$ cat src/rtl/axis_pkt_rr_arb.sv
// axis_pkt_rr_arb: packet-locked round-robin arbiter sharing one AXI-Stream sink between N requesters.
// Define AXIS_ARB_TID_EN to add the m_tid source-index output.
module axis_pkt_rr_arb #(
  parameter int N = 4,
  parameter int DW = 32,
  localparam int IW = $clog2(N)
) (
  input  logic            clk,
  input  logic            rst,
  input  logic [N-1:0]    s_tvalid,
  output logic [N-1:0]    s_tready,
  input  logic [N*DW-1:0] s_tdata,
  input  logic [N-1:0]    s_tlast,
  output logic            m_tvalid,
  input  logic            m_tready,
  output logic [DW-1:0]   m_tdata,
  output logic            m_tlast,
  output logic            grant_vld,
`ifdef AXIS_ARB_TID_EN
  output logic [IW-1:0]   m_tid,
`endif
  output logic [IW-1:0]   grant_idx
);
  typedef enum logic {IDLE, LOCK} state_t;
  state_t state_q, state_d;
  logic grant_vld_q, grant_vld_d;
  logic [IW-1:0] grant_idx_q, grant_idx_d, ptr_q, ptr_d, sel, cand;
  logic lock;
  assign lock = state_q == LOCK;
  assign grant_vld = grant_vld_q;
  assign grant_idx = grant_idx_q;
  assign m_tvalid = lock & s_tvalid[grant_idx_q];
  assign m_tlast = lock & s_tlast[grant_idx_q];
  assign m_tdata = m_tvalid ? s_tdata[grant_idx_q*DW +: DW] : '0;
`ifdef AXIS_ARB_TID_EN
  assign m_tid = lock ? grant_idx_q : '0;
`endif
  always_comb begin
    s_tready = '0;
    s_tready[grant_idx_q] = lock & m_tready;
  end
  // Scan from the farthest candidate back to ptr so the nearest valid one wins.
  always_comb begin
    sel = '0;
    cand = '0;
    for (int k = N - 1; k >= 0; k--) begin
      cand = IW'((int'(ptr_q) + k) % N);
      if (s_tvalid[cand]) sel = cand;
    end
  end
  always_comb begin
    state_d = state_q;
    grant_vld_d = grant_vld_q;
    grant_idx_d = grant_idx_q;
    ptr_d = ptr_q;
    if (!lock && |s_tvalid) begin
      state_d = LOCK;
      grant_vld_d = 1'b1;
      grant_idx_d = sel;
    end else if (lock && m_tvalid && m_tready && m_tlast) begin
      state_d = IDLE;
      grant_vld_d = 1'b0;
      ptr_d = grant_idx_q == IW'(N - 1) ? '0 : grant_idx_q + 1'b1;
    end
  end
  always_ff @(posedge clk or posedge rst) begin
    if (rst) begin
      state_q <= IDLE;
      grant_vld_q <= 1'b0;
      grant_idx_q <= '0;
      ptr_q <= '0;
    end else begin
      state_q <= state_d;
      grant_vld_q <= grant_vld_d;
      grant_idx_q <= grant_idx_d;
      ptr_q <= ptr_d;
    end
  end
endmodule
$ cat config.mk
export PLATFORM = asap7
export DESIGN_NAME = axis_pkt_rr_arb
export DESIGN_NICKNAME = d
export VERILOG_FILES = /design/src/rtl/axis_pkt_rr_arb.sv
export SDC_FILE = /design/constraint.sdc
export NUM_CORES = 1
export LEC_CHECK = 0
export BUFFER_PORTS_ARGS = -buffer_cell BUFx2_ASAP7_75t_R
export CAP_MARGIN = 15
export CORE_ASPECT_RATIO = 1.25
export CORE_MARGIN = 1
export CORE_UTILIZATION = 37
export CORNER = TC
export DETAILED_ROUTE_END_ITERATION = 10
export PLACE_DENSITY = 0.8
export REMOVE_ABC_BUFFERS = 1
export SETUP_SLACK_MARGIN = 2.0
export SYNTH_ARGS = -nofsm -noshare
export SYNTH_HDL_FRONTEND = slang
export SYNTH_SLANG_ARGS = --single-unit
$ cat constraint.sdc
# times in ps, capacitances in fF
create_clock -name clk -period 240 [get_ports clk]
set_input_delay 12 -clock clk [delete_from_list [all_inputs] [get_ports clk]]
set_output_delay 12 -clock clk [all_outputs]
set_load 10 [all_outputs]
==> key figures <==
Timing
  – F_max: 3270 MHz
  – Final Max Tran Viols: 0
  – Final setup viols: 37
  – Final worst path period share: 127%
  – Minimum hold slack: 1.58 ps
  – Final setup TNS: -2125 ps
  – Normalized max-slew margin: 82.5%
  – Final hold viol count: 0
  – Final WS setup: -65.5 ps
  – RSZ-0062 raised after global routing: yes
  – Clock skew: 1.58 ps
  – Worst slew pin tran: 55.9 ps
  – Final min period: 305 ps

Pwr
  – Pwr Total: 1.71 mW
  – Peak supply drop: 7.62 mV
  – PwrDens: 37500 mW/mm^2
  – Leakage: 44.6 nW

Routing
  – DR vias/cell: 6.18
  – Routed WL: 945 um
  – M3 WL post-DR: 434 um
  – DR WL M4: 141 um
  – Antenna Nets Post-Route: 0
  – Drt first pass iters: 4
  – # DRC: 0
  – Initial drt markers: 53
  – M2 Wirelength: 260 um
  – Via count: 3295
  – Routed WL per cell: 1.77 um

Logic synthesis
  – Most frequent cell after synthesis: AO21x1
  – Simple-gate share of the synthesized area: 40.2%
  – Syn Std Cell Area: 26.3 um^2
  – Syn Area/Cell: 0.0946 um^2
  – Synth Flop Type: DFFASRHQNx1
  – Seq cells post-synth: 5
  – Leading area contributor after synthesis: AO21x1
  – Top-area cell type share of the netlist area: 22.9%
  – Largest family of logic cells by synthesized area: compound AO/OA/AOI/OAI gates
  – Complex-gate fraction of the synthesized area: 41.7%
  – Register area share after synthesis: 7.21%
  – Top post-synthesis cells by count: 69 x AO21x1, 65 x AND2x2, 36 x OA211x2, 32 x OR2x2, 23 x BUFx2
  – Area share of xor/xnor cells in the synthesized design: 0.610%
  – Synth top area cells: AO21x1 23%, AND2x2 22%, OA211x2 16%
  – Adder-cell share of the synthesized area: 0%
  – Netlist cell types: 21
  – Synth warnings: 1
  – Post-Syn Instances: 278
  – Async set or reset register ratio after synthesis: 100%

Clock network
  – Maximum clock insertion buffer count: 2
  – Clock buffer count from CTS: 3
  – CTS clk-pin slew, worst paths: 12 ps
  – Clock latency on the worst-skew pair: 36 ps
  – Clk sink count: 5
  – CTS root buffer: BUFx2
  – # H-tree levels: 1
  – CTS tree: built

Die
  – Die H: 11.4 um
  – Initial Utilization: 38.2%
  – I/O pin count: 180
  – Core area: 68.9 um^2
  – # rows: 34
  – Width of the die: 9.54 um
  – Die footprint: 109 um^2

Critical path
  – Buf/Inv on CP: 3
  – Worst EP required: 228 ps
  – Critical Path Sink Type: output pin
  – Crit path DAT: 293 ps
  – Delay-heaviest family, CP: buffers and inverters
  – Slowest stage delay, CP: 60 ps
  – Register-to-Register Path Depth: 7
  – RR Endpoint: ptr_q[1]
  – R2R setup slack: -39 ps
  – CP Class: flip-flop to output pin
  – Worst-path fanout max: 15
  – Critical Path, Cell by Cell: BUFx3, NAND2x1, OA211x2, NOR3x2, BUFx6f, OA211x2, BUFx6f
  – Crit path launch type: flip-flop
  – Slowest-stage cell, CP: DFFASRHQNx1
  – R2r startpoint: grant_idx[1]

Place
  – Final Wtd Congestion: 0.584
  – Setup slack at placement: -36.4 ps
  – HPWL after DPL: 756 um
  – Buffers added on ports: 179

Final layout
  – Synthesis-to-finish area growth: 73.4%
  – Nets: 605
  – Share of layout cells above drive strength 1: 75.1%
  – Antenna Cells: 0
  – Layout fillers: 425

Job
  – Max Cap Violations: 0

Global routing
  – Largest net degree at the start of global routing: 27
  – GRT Total Usage: 10.4%
  – Global-route wire length before repair: 1.49 mm
  – Grt ovf: 0
  – Number of global-route vias before repair: 3459

Worst hold path
  – HP Class: input port to async pin

Run status
  – Failing checks: negative setup slack
  – Outcome: finished, violations left
[routing by layer]
| layer | global-route usage (%) | share of wire, % | vias up |
|---|---|---|---|
| M1 | - | - | 1328 |
| M2 | 17.6 | 28 | 1597 |
| M3 | 20.0 | 46 | 262 |
| M4 | 7.23 | 15 | 108 |
| M5 | 6.80 | 12 | 0 |
| M6 | 0 | 0 | 0 |
| M7 | 0 | 0 | - |
[logic make-up after synthesis]
group / count (synthesis)
DFF: 5
other: 1
xor gates and xnor gates: 1
and+or+nand+nor: 119
buffers and inverters: 41
AOI/OAI and AO/OA: 111
[cell usage in the layout (no fill, tap or decap), types with 3 or more instances in the layout]
master	n
AND2x2	65
AND3x1	7
AO21x1	69
BUFx2	146
BUFx3	16
BUFx4f	5
BUFx6f	40
DFFASRHQNx1	5
INVx1	13
NAND2x1	8
OA211x2	36
OA21x2	3
OR2x2	32
TIEHIx1	5
[state kept, by name, indices dropped and copies added, names as in the netlist]
name       cells
grant_idx      2
ptr_q          2
grant_vld      1
[per-stage QoR]
stage	instance area [um^2]	cells	utilization, %
final	45.6	533	66.2
after global routing	45.6	533	66.2
after CTS	45.5	533	66.0
after detailed placement	41.5	522	60.3
after global placement	41.5	522	60.3
after floorplan	24.5	256	-
[timing repair]
| action | CTS | global route |
|---|---|---|
| gates resized for setup | 120 | 2 |
| gates cloned | 3 | 0 |
| setup buffers | 3 | 0 |
| setup endpoints to repair | 42 | 41 |
| pin swaps | 10 | 2 |
| hold endpoints to repair | 5 | 0 |
| hold buffers | 1 | 0 |
[worst reg2reg max path, stage by stage (launching register included)]
cell	delay, ps
DFFASRHQNx1	58
BUFx3	27
BUFx6f	29
NAND2x1	12
OA211x2	38
OR5x1	57
NAND2x1	16
OA21x2	24
[report_power, final]
group | switching (mW) | internal, mW | total, mW
Clock | 0.0100 | 0.0167 | 0.0266
Combinational | 0.860 | 0.767 | 1.63
Sequential | 0.0149 | 0.0431 | 0.0580
Total | 0.885 | 0.827 | 1.71
[layout make-up]
class | instances | area [um^2] | area share (%)
Clock buffer | 4 | 0.292 | 0.639
Tie cell | 5 | 0.219 | 0.479
Multi-Input combinational cell | 231 | 21.8 | 47.9
Timing Repair Buffer | 205 | 18.7 | 41.0
Inverter | 15 | 0.700 | 1.53
Tap cell | 68 | 1.98 | 4.35
Sequential cell | 5 | 1.90 | 4.15
[worst max-delay path by stage]
stage / start / to / cells past startpoint
2_1_floorplan: grant_idx[1] / m_tdata[0] / 4
3_3_place_gp: grant_idx[1] / ptr_q[0] / 7
3_5_place_dp: grant_idx[1] / ptr_q[1] / 7
4_1_cts: grant_idx[1] / m_tdata[14] / 7
5_1_grt: grant_idx[1] / m_tdata[14] / 7
6_report: grant_idx[1] / m_tdata[14] / 7
Note: power is estimated with default switching activity, not from simulation.
